## src/rtl/mem_port_arbiter_if.sv

```systemverilog
// Request, response and memory-command signals of mem_port_arbiter, bundled with
// modports for the arbiter (slave) and the core/memory environment (master).
interface mem_port_arbiter_if #(
  parameter int ADDR_W = 32,
  parameter int DATA_W = 32
);
  localparam int BE_W = DATA_W / 8;

  // Request channels: a transfer happens in a cycle where valid && ready;
  // the requester holds valid and payload stable until that cycle, ready is
  // combinational, and responses are one-cycle pulses with no back-pressure.
  logic              if_req_valid;
  logic [ADDR_W-1:0] if_req_addr;
  logic              if_req_ready;
  logic              if_rsp_valid;
  logic [DATA_W-1:0] if_rsp_data;

  logic              d_req_valid;
  logic              d_req_we;
  logic [ADDR_W-1:0] d_req_addr;
  logic [DATA_W-1:0] d_req_wdata;
  logic [BE_W-1:0]   d_req_be;
  logic              d_req_ready;
  logic              d_rsp_valid;
  logic [DATA_W-1:0] d_rsp_data;

  logic              mem_en;
  logic              mem_we;
  logic [ADDR_W-1:0] mem_addr;
  logic [DATA_W-1:0] mem_wdata;
  logic [BE_W-1:0]   mem_be;
  logic [DATA_W-1:0] mem_rdata;

  logic              busy;

  modport slave (
    input  if_req_valid, if_req_addr,
    output if_req_ready, if_rsp_valid, if_rsp_data,
    input  d_req_valid, d_req_we, d_req_addr, d_req_wdata, d_req_be,
    output d_req_ready, d_rsp_valid, d_rsp_data,
    output mem_en, mem_we, mem_addr, mem_wdata, mem_be,
    input  mem_rdata,
    output busy
  );

  modport master (
    output if_req_valid, if_req_addr,
    input  if_req_ready, if_rsp_valid, if_rsp_data,
    output d_req_valid, d_req_we, d_req_addr, d_req_wdata, d_req_be,
    input  d_req_ready, d_rsp_valid, d_rsp_data,
    input  mem_en, mem_we, mem_addr, mem_wdata, mem_be,
    output mem_rdata,
    input  busy
  );
endinterface

```

## src/rtl/mem_port_arbiter.sv

```systemverilog
// Arbitrates fetch and load/store ports onto one single-port SRAM (data has priority).
// Define MEM_ARB_AGING_EN to force a fetch grant after STARVE_LIMIT denied cycles.
module mem_port_arbiter #(
  parameter int ADDR_W       = 32,
  parameter int DATA_W       = 32,
  parameter int STARVE_LIMIT = 4
) (
  input  logic                clk,
  input  logic                rst_n,
  mem_port_arbiter_if.slave   bus
);
  localparam int BE_W = DATA_W / 8;

  logic grant_if;
  logic grant_d;

`ifdef MEM_ARB_AGING_EN
  localparam int CNT_W = $clog2(STARVE_LIMIT + 1);
  logic [CNT_W-1:0] starve_cnt;
  logic             force_if;

  assign force_if = (starve_cnt == CNT_W'(STARVE_LIMIT));
  assign grant_if = bus.if_req_valid && (!bus.d_req_valid || force_if);

  // Counts consecutive cycles fetch waited; saturates at the limit.
  always_ff @(posedge clk or negedge rst_n) begin
    if (!rst_n) begin
      starve_cnt <= '0;
    end else if (!bus.if_req_valid || grant_if) begin
      starve_cnt <= '0;
    end else if (!force_if) begin
      starve_cnt <= starve_cnt + CNT_W'(1);
    end
  end
`else
  assign grant_if = bus.if_req_valid && !bus.d_req_valid;
`endif

  assign grant_d         = bus.d_req_valid && !grant_if;
  assign bus.if_req_ready = grant_if;
  assign bus.d_req_ready  = grant_d;

  // Stage C: the registered memory command plus the owner of a read.
  logic              c_en;
  logic              c_we;
  logic              c_own_if;
  logic [ADDR_W-1:0] c_addr;
  logic [DATA_W-1:0] c_wdata;
  logic [BE_W-1:0]   c_be;

  always_ff @(posedge clk or negedge rst_n) begin
    if (!rst_n) begin
      c_en     <= 1'b0;
      c_we     <= 1'b0;
      c_own_if <= 1'b0;
      c_addr   <= '0;
      c_wdata  <= '0;
      c_be     <= '0;
    end else begin
      c_en     <= grant_if || grant_d;
      c_we     <= grant_d && bus.d_req_we;
      c_own_if <= grant_if;
      if (grant_d) begin
        c_addr  <= bus.d_req_addr;
        c_wdata <= bus.d_req_wdata;
        c_be    <= bus.d_req_be;
      end else if (grant_if) begin
        c_addr  <= bus.if_req_addr;
        c_wdata <= '0;
        c_be    <= '1;
      end
    end
  end

  assign bus.mem_en    = c_en;
  assign bus.mem_we    = c_we;
  assign bus.mem_addr  = c_addr;
  assign bus.mem_wdata = c_wdata;
  assign bus.mem_be    = c_be;

  // Stage R: only reads advance, since stores return nothing.
  logic r_if;
  logic r_d;

  always_ff @(posedge clk or negedge rst_n) begin
    if (!rst_n) begin
      r_if <= 1'b0;
      r_d  <= 1'b0;
    end else begin
      r_if <= c_en && !c_we && c_own_if;
      r_d  <= c_en && !c_we && !c_own_if;
    end
  end

  assign bus.if_rsp_valid = r_if;
  assign bus.d_rsp_valid  = r_d;
  assign bus.if_rsp_data  = r_if ? bus.mem_rdata : '0;
  assign bus.d_rsp_data   = r_d  ? bus.mem_rdata : '0;
  assign bus.busy         = c_en || r_if || r_d;
endmodule

```

## src/flat_wrapper.sv

```systemverilog
// flat-port wrapper written by rule: the top's interface ports become plain ports
module mem_port_arbiter_flat 
#(
  parameter int ADDR_W       = 32,
  parameter int DATA_W       = 32,
  parameter int STARVE_LIMIT = 4
)
  (clk, rst_n, bus_if_req_valid, bus_if_req_addr, bus_if_req_ready, bus_if_rsp_valid, bus_if_rsp_data, bus_d_req_valid, bus_d_req_we, bus_d_req_addr, bus_d_req_wdata, bus_d_req_be, bus_d_req_ready, bus_d_rsp_valid, bus_d_rsp_data, bus_mem_en, bus_mem_we, bus_mem_addr, bus_mem_wdata, bus_mem_be, bus_mem_rdata, bus_busy);
  mem_port_arbiter_if #(.ADDR_W(ADDR_W), .DATA_W(DATA_W)) bus_i ();
  input  logic clk;
  input  logic rst_n;
  input wire logic [$bits(bus_i.if_req_valid)-1:0] bus_if_req_valid;
  input wire logic [$bits(bus_i.if_req_addr)-1:0] bus_if_req_addr;
  output wire logic [$bits(bus_i.if_req_ready)-1:0] bus_if_req_ready;
  output wire logic [$bits(bus_i.if_rsp_valid)-1:0] bus_if_rsp_valid;
  output wire logic [$bits(bus_i.if_rsp_data)-1:0] bus_if_rsp_data;
  input wire logic [$bits(bus_i.d_req_valid)-1:0] bus_d_req_valid;
  input wire logic [$bits(bus_i.d_req_we)-1:0] bus_d_req_we;
  input wire logic [$bits(bus_i.d_req_addr)-1:0] bus_d_req_addr;
  input wire logic [$bits(bus_i.d_req_wdata)-1:0] bus_d_req_wdata;
  input wire logic [$bits(bus_i.d_req_be)-1:0] bus_d_req_be;
  output wire logic [$bits(bus_i.d_req_ready)-1:0] bus_d_req_ready;
  output wire logic [$bits(bus_i.d_rsp_valid)-1:0] bus_d_rsp_valid;
  output wire logic [$bits(bus_i.d_rsp_data)-1:0] bus_d_rsp_data;
  output wire logic [$bits(bus_i.mem_en)-1:0] bus_mem_en;
  output wire logic [$bits(bus_i.mem_we)-1:0] bus_mem_we;
  output wire logic [$bits(bus_i.mem_addr)-1:0] bus_mem_addr;
  output wire logic [$bits(bus_i.mem_wdata)-1:0] bus_mem_wdata;
  output wire logic [$bits(bus_i.mem_be)-1:0] bus_mem_be;
  input wire logic [$bits(bus_i.mem_rdata)-1:0] bus_mem_rdata;
  output wire logic [$bits(bus_i.busy)-1:0] bus_busy;
  assign bus_i.if_req_valid = bus_if_req_valid;
  assign bus_i.if_req_addr = bus_if_req_addr;
  assign bus_if_req_ready = bus_i.if_req_ready;
  assign bus_if_rsp_valid = bus_i.if_rsp_valid;
  assign bus_if_rsp_data = bus_i.if_rsp_data;
  assign bus_i.d_req_valid = bus_d_req_valid;
  assign bus_i.d_req_we = bus_d_req_we;
  assign bus_i.d_req_addr = bus_d_req_addr;
  assign bus_i.d_req_wdata = bus_d_req_wdata;
  assign bus_i.d_req_be = bus_d_req_be;
  assign bus_d_req_ready = bus_i.d_req_ready;
  assign bus_d_rsp_valid = bus_i.d_rsp_valid;
  assign bus_d_rsp_data = bus_i.d_rsp_data;
  assign bus_mem_en = bus_i.mem_en;
  assign bus_mem_we = bus_i.mem_we;
  assign bus_mem_addr = bus_i.mem_addr;
  assign bus_mem_wdata = bus_i.mem_wdata;
  assign bus_mem_be = bus_i.mem_be;
  assign bus_i.mem_rdata = bus_mem_rdata;
  assign bus_busy = bus_i.busy;
  mem_port_arbiter #(.ADDR_W(ADDR_W), .DATA_W(DATA_W), .STARVE_LIMIT(STARVE_LIMIT)) u_core (.clk(clk), .rst_n(rst_n), .bus(bus_i));
endmodule
```

## config.mk

```make
export PLATFORM = ihp-sg13g2
export DESIGN_NAME = mem_port_arbiter_flat
export DESIGN_NICKNAME = d
export VERILOG_FILES = /design/src/rtl/mem_port_arbiter_if.sv /design/src/rtl/mem_port_arbiter.sv /design/src/flat_wrapper.sv
export SDC_FILE = /design/constraint.sdc
export NUM_CORES = 1
export LEC_CHECK = 0
export BUFFER_PORTS_ARGS = -buffer_cell sg13g2_buf_2
export CAP_MARGIN = 30
export CORE_MARGIN = 20
export CORE_UTILIZATION = 44
export CTS_CLUSTER_SIZE = 6
export DETAILED_ROUTE_END_ITERATION = 16
export PLACE_DENSITY = 0.93
export SETUP_SLACK_MARGIN = 0.4
export SYNTH_ARGS = -nofsm -noshare
export SYNTH_HDL_FRONTEND = slang
export SYNTH_SLANG_ARGS = --single-unit
export TNS_END_PERCENT = 5
```

## constraint.sdc

```tcl
create_clock -name clk -period 0.8 [get_ports clk]
set_clock_uncertainty 0.1 [all_clocks]
set_input_delay 0.04 -clock clk [delete_from_list [all_inputs] [get_ports clk]]
set_output_delay 0.04 -clock clk [all_outputs]
set_load 0.03 [all_outputs]
```

* Word level (Yosys, flattened, before mapping)
Cells that the tools add are included.
Word-level totals: register bits 73, latch bits 0, memory bits (writable) 0, memory bits (read-only) 0, output and inout bits 139, memories kept 0
Cells by class: add/subtract/negate cells 0, multipliers 0, divide/modulo/power cells 0, $lt $le $gt $ge 0, eq/ne operators 0, shift-type cells 0, muxes and demuxes 8, bitwise logic cells 0, reductions and logical operators 14
Operator list (number):
- two-way mux 32 bit | 6
- two-way mux 4 bit | 2
- logical AND 1 bit | 6
- zero test 1 bit | 4
- logical OR 1 bit | 3
- nonzero test 2 bit | 1

* Depth between registers and ports, before layout
depth in word-level cells 5, mapped depth 5

* Worst setup path after synthesis
OpenSTA, ideal clock, no wires.
path type reg2out, start reg u_core.r_d (netlist: u_core.bus.d_rsp_valid), end out bus_d_rsp_data[10], data arrival time 696 ps, slack -36 ps, stages on the path, launching flop included 4, cell sequence dfrbpq_1 -> buf_2 -> buf_1 -> and2_1
On the way: longest elaborated chain between the ends 1
RTL lines:
- start, declared | line mem_port_arbiter.sv:83 | logic r_d;
- start signal, assigned | line mem_port_arbiter.sv:91 | r_d <= c_en && !c_we && !c_own_if;
- two-way mux 32 bit | line mem_port_arbiter.sv:98 | assign bus.d_rsp_data = r_d ? bus.mem_rdata : '0;
- end, declared | line flat_wrapper.sv:24 | output wire logic [$bits(bus_i.d_rsp_data)-1:0] bus_d_rsp_data;
No other way between the ends.

* Worst setup path in the final report
Ends and elaborated chain as after synthesis.

==> results.txt <==
Data on the critical path is required at its endpoint by 660 ps. The number of max-slew violations in the final report came out at 0. The sort of element at the start of the critical path is a flop. The number of buffers created by CTS is 17.

For the max-fanout violation count, the log shows 1. The logs give 3775 for the total number of vias and 17600 um for the half-perimeter wire length of the detailed placement result. Total track usage: 0.132. The area inside the core boundary came out at 0.0144 mm2.

The maximum single-stage delay on the critical path was 240 ps. The cell with the biggest individual delay on the critical path is dfrbpq_2. The maximum clock rate was 916 MHz.

The proportion of layout cells with a drive suffix above 1 was 0.734. Entering global routing, the biggest net connects 17 pins. Xor and xnor area share after synthesis: 0. The initial standard-cell utilization of the core is 0.463. After the first detailed-routing iteration, the DRC count stood at 274. Power spread over the standard cell area amounts to 870 mW/mm2. Dividing the detail-routed via count by the number of cells gives 5.84. Input and output buffers added on the ports amount to 275. The logs give 0.00957 mm2 for the instance area after placement and 0.928 for the worst relative slew slack.

The floorplan step set the die height to 163 um. For the final layout net count, the log shows 772. The count of final setup violators is 68. The clock drives 73 sinks.

For the final hold slack, the log shows -221 ps. The most prevalent standard cell on the critical path is buf_1. The first global-routing pass estimated 36600 um of wire. The post-route fraction of the period consumed by the critical path works out to 1.37. The critical path goes through buf_1 -> buf_1 -> and2_2 -> buf_8.

The sum of routed wire length over all layers came out at 26900 um. The design draws 10800 uW. The checks that failed: hold timing, fanout limit, setup timing.

The static leakage came out at 0.328 uW. The die covers 0.0266 mm2. For the worst-skew pair, the clock arrives at the later sink with an insertion delay of 320 ps. The run gives 0.611 as the weighted congestion at the end of routability-driven global placement. The run gives 4 as the iteration count of the initial detailed-routing pass. For the number of buffers between clock root and the deepest sink, the log shows 2. The number of antenna-violating nets in the routed design was 0. The actual slew at the worst max-slew pin works out to 180 ps. Summing all non-filler instances in the final layout gives an area of 0.0124 mm2.

The tools report the synthesized cell area as 0.00667 mm2. For the number of top-level design ports, the log shows 276. The path class of the tightest hold or removal check is in2reg.

Max-cap violations in this run came to 0. The worst setup path is captured at a primary output. The post-synthesis compound-gate area fraction works out to 0.0674. The leftover overflow at the end of global routing is 0. The worst setup path is of the reg2out kind. The area growth from synthesis to layout is 85.8%. After detailed routing, the average wire length per cell comes to 41.6 um.

The synthesized design contains 73 register bits. The arrival time at the worst endpoint is 950 ps. TritonCTS built the clock tree. The core utilization of the finished layout is 0.861, and the CTS H-tree depth is 4.

The die width is 163 um. For the smallest setup slack after layout, the log shows -292 ps. Across the placement rows, the number of tap cells is 0.

The number of global-route vias before repair is 3913, and the count of warnings emitted by yosys is 1. The number of rows in the core area is 31, and the clock transition at the registers of the reported paths is 40 ps. The tools report the number of hold violations in the final report as 81.

After synthesis, the largest family of logic cells by area is multiplexers. The tools report the number of antenna violations at the first check in global routing as 0. The net count after synthesis was 447; the count of unresolved DRC violations after routing was 0.

In this run the worst path has a maximum fanout of 7. The post-route minimum period is 1090 ps, and the sequential share of the synthesized area is 0.536. CTS placed an instance of buf_4 at the clock tree root. VDD sags by at most 0.0134 V.

The number of unique standard cell types used by synthesis is 13. Number of standard cells after synthesis: 310. The run finished, with violations left. The proportion of synthesized area in mux cells is 0.174, and the simple logic cell fraction of the synthesized area is 0.141. Setup repair after global routing could not meet its margin everywhere. The run gives 0 as the count of antenna diodes in the layout. Each instance of the synthesized netlist takes up on average 21.5 um2.
## worst paths after layout
check	startpoint	to	slack, ps	cells after the start
max	u_core.bus.d_rsp_valid$_DFF_PN0_	bus_d_rsp_data[10]	-290	4
min	bus_d_req_we	u_core.bus.mem_we$_DFF_PN0_	-220	2
max reg2reg	u_core.bus.mem_addr[2]$_DFFE_PN0P_	u_core.bus.mem_addr[2]$_DFFE_PN0P_	80	2
min reg2reg	u_core.c_own_if$_DFF_PN0_	u_core.bus.d_rsp_valid$_DFF_PN0_	170	1
max in group asynchronous	rst_n	u_core.bus.mem_wdata[2]$_DFFE_PN0P_	480	2
min in group asynchronous	rst_n	u_core.bus.mem_wdata[8]$_DFFE_PN0P_	-120	1
## layout make-up
type,instances,area (um2)
multi-input combinational,203,2670
inverter,9,56.2
clock buffer,23,435
timing repair buffer,331,5490
clock inverter,7,38.1
fill,385,2000
sequential,73,3710
## placed cells by master (no fill, tap or decap)
cell type and count:
buf_8 161, buf_2 153, dfrbpq_2 71, mux2_1 64, and2_2 62, and2_1 36, a21o_1 32, buf_1 21
inv_1 12, buf_16 10, buf_4 9, inv_2 4, a22oi_1 4, nor2b_2 3, dfrbpq_1 2, nor2_2 1
or3_1 1
## what timing repair did
action / CTS / global route
cloned: 0 / 0
setup endpoints to repair: 210 / 210
setup buffers: 3 / 2
gates resized for setup: 330 / 10
endpoints found under the hold margin: 81 / 81
pin swaps: 22 / 15
## where the power goes
part	internal, uW	switching [uW]
registers	5310	198
clock network	1610	1080
logic	1520	1070
## synthesized netlist by cell type
cell | number | area (um2)
nor2_2 | 1 | 10.9
nor2b_1 | 3 | 27.2
buf_2 | 9 | 81.6
dfrbpq_1 | 73 | 3580
buf_8 | 2 | 47.2
and2_1 | 98 | 889
buf_1 | 7 | 50.8
or3_1 | 1 | 12.7
mux2_1 | 64 | 1160
a21o_1 | 32 | 406
buf_16 | 7 | 318
inv_1 | 9 | 49.0
a22oi_1 | 4 | 43.4
## cells by family after synthesis
family,count (synthesis)
simple gates,103
compound gates,36
flops,73
mux,64
buf+inv,34
## state kept, by name (all words and copies together), names as in the netlist
name	cells
u_core.bus.mem_en	1
u_core.bus.mem_we	1
u_core.bus.mem_addr	32
u_core.bus.mem_wdata	32
u_core.bus.mem_be	4
u_core.bus.if_rsp_valid	1
u_core.c_own_if	1
u_core.bus.d_rsp_valid	1
## layer usage
layer / GRT usage / vias up / routed length, um
Metal5: 0 / - / 0
Metal4: 0.00724 / 0 / 1710
Metal3: 0.185 / 170 / 11200
Metal1: - / 1746 / -
Metal2: 0.355 / 1859 / 14000
## per-stage QoR
| stage | std cells | setup WS (ps) | TNS [ps] |
|---|---|---|---|
| 3_5_place_dp | 611 | -49.1 | -728 |
| 5_1_grt | 646 | -344 | -20450 |
| 3_3_place_gp | 611 | -25.8 | -267 |
| 4_1_cts | 644 | -261 | -15540 |
| 2_1_floorplan | 310 | 124 | 0 |
| 6_report | 646 | -292 | -17310 |
## critical path, delay by kind of cell, from the launching register on
kind	cells	cell delay, ps
buffers and inverters	3	270
flip-flops	1	240
AND/OR/NAND/NOR	1	120
Power figures use the tool's default switching activity.
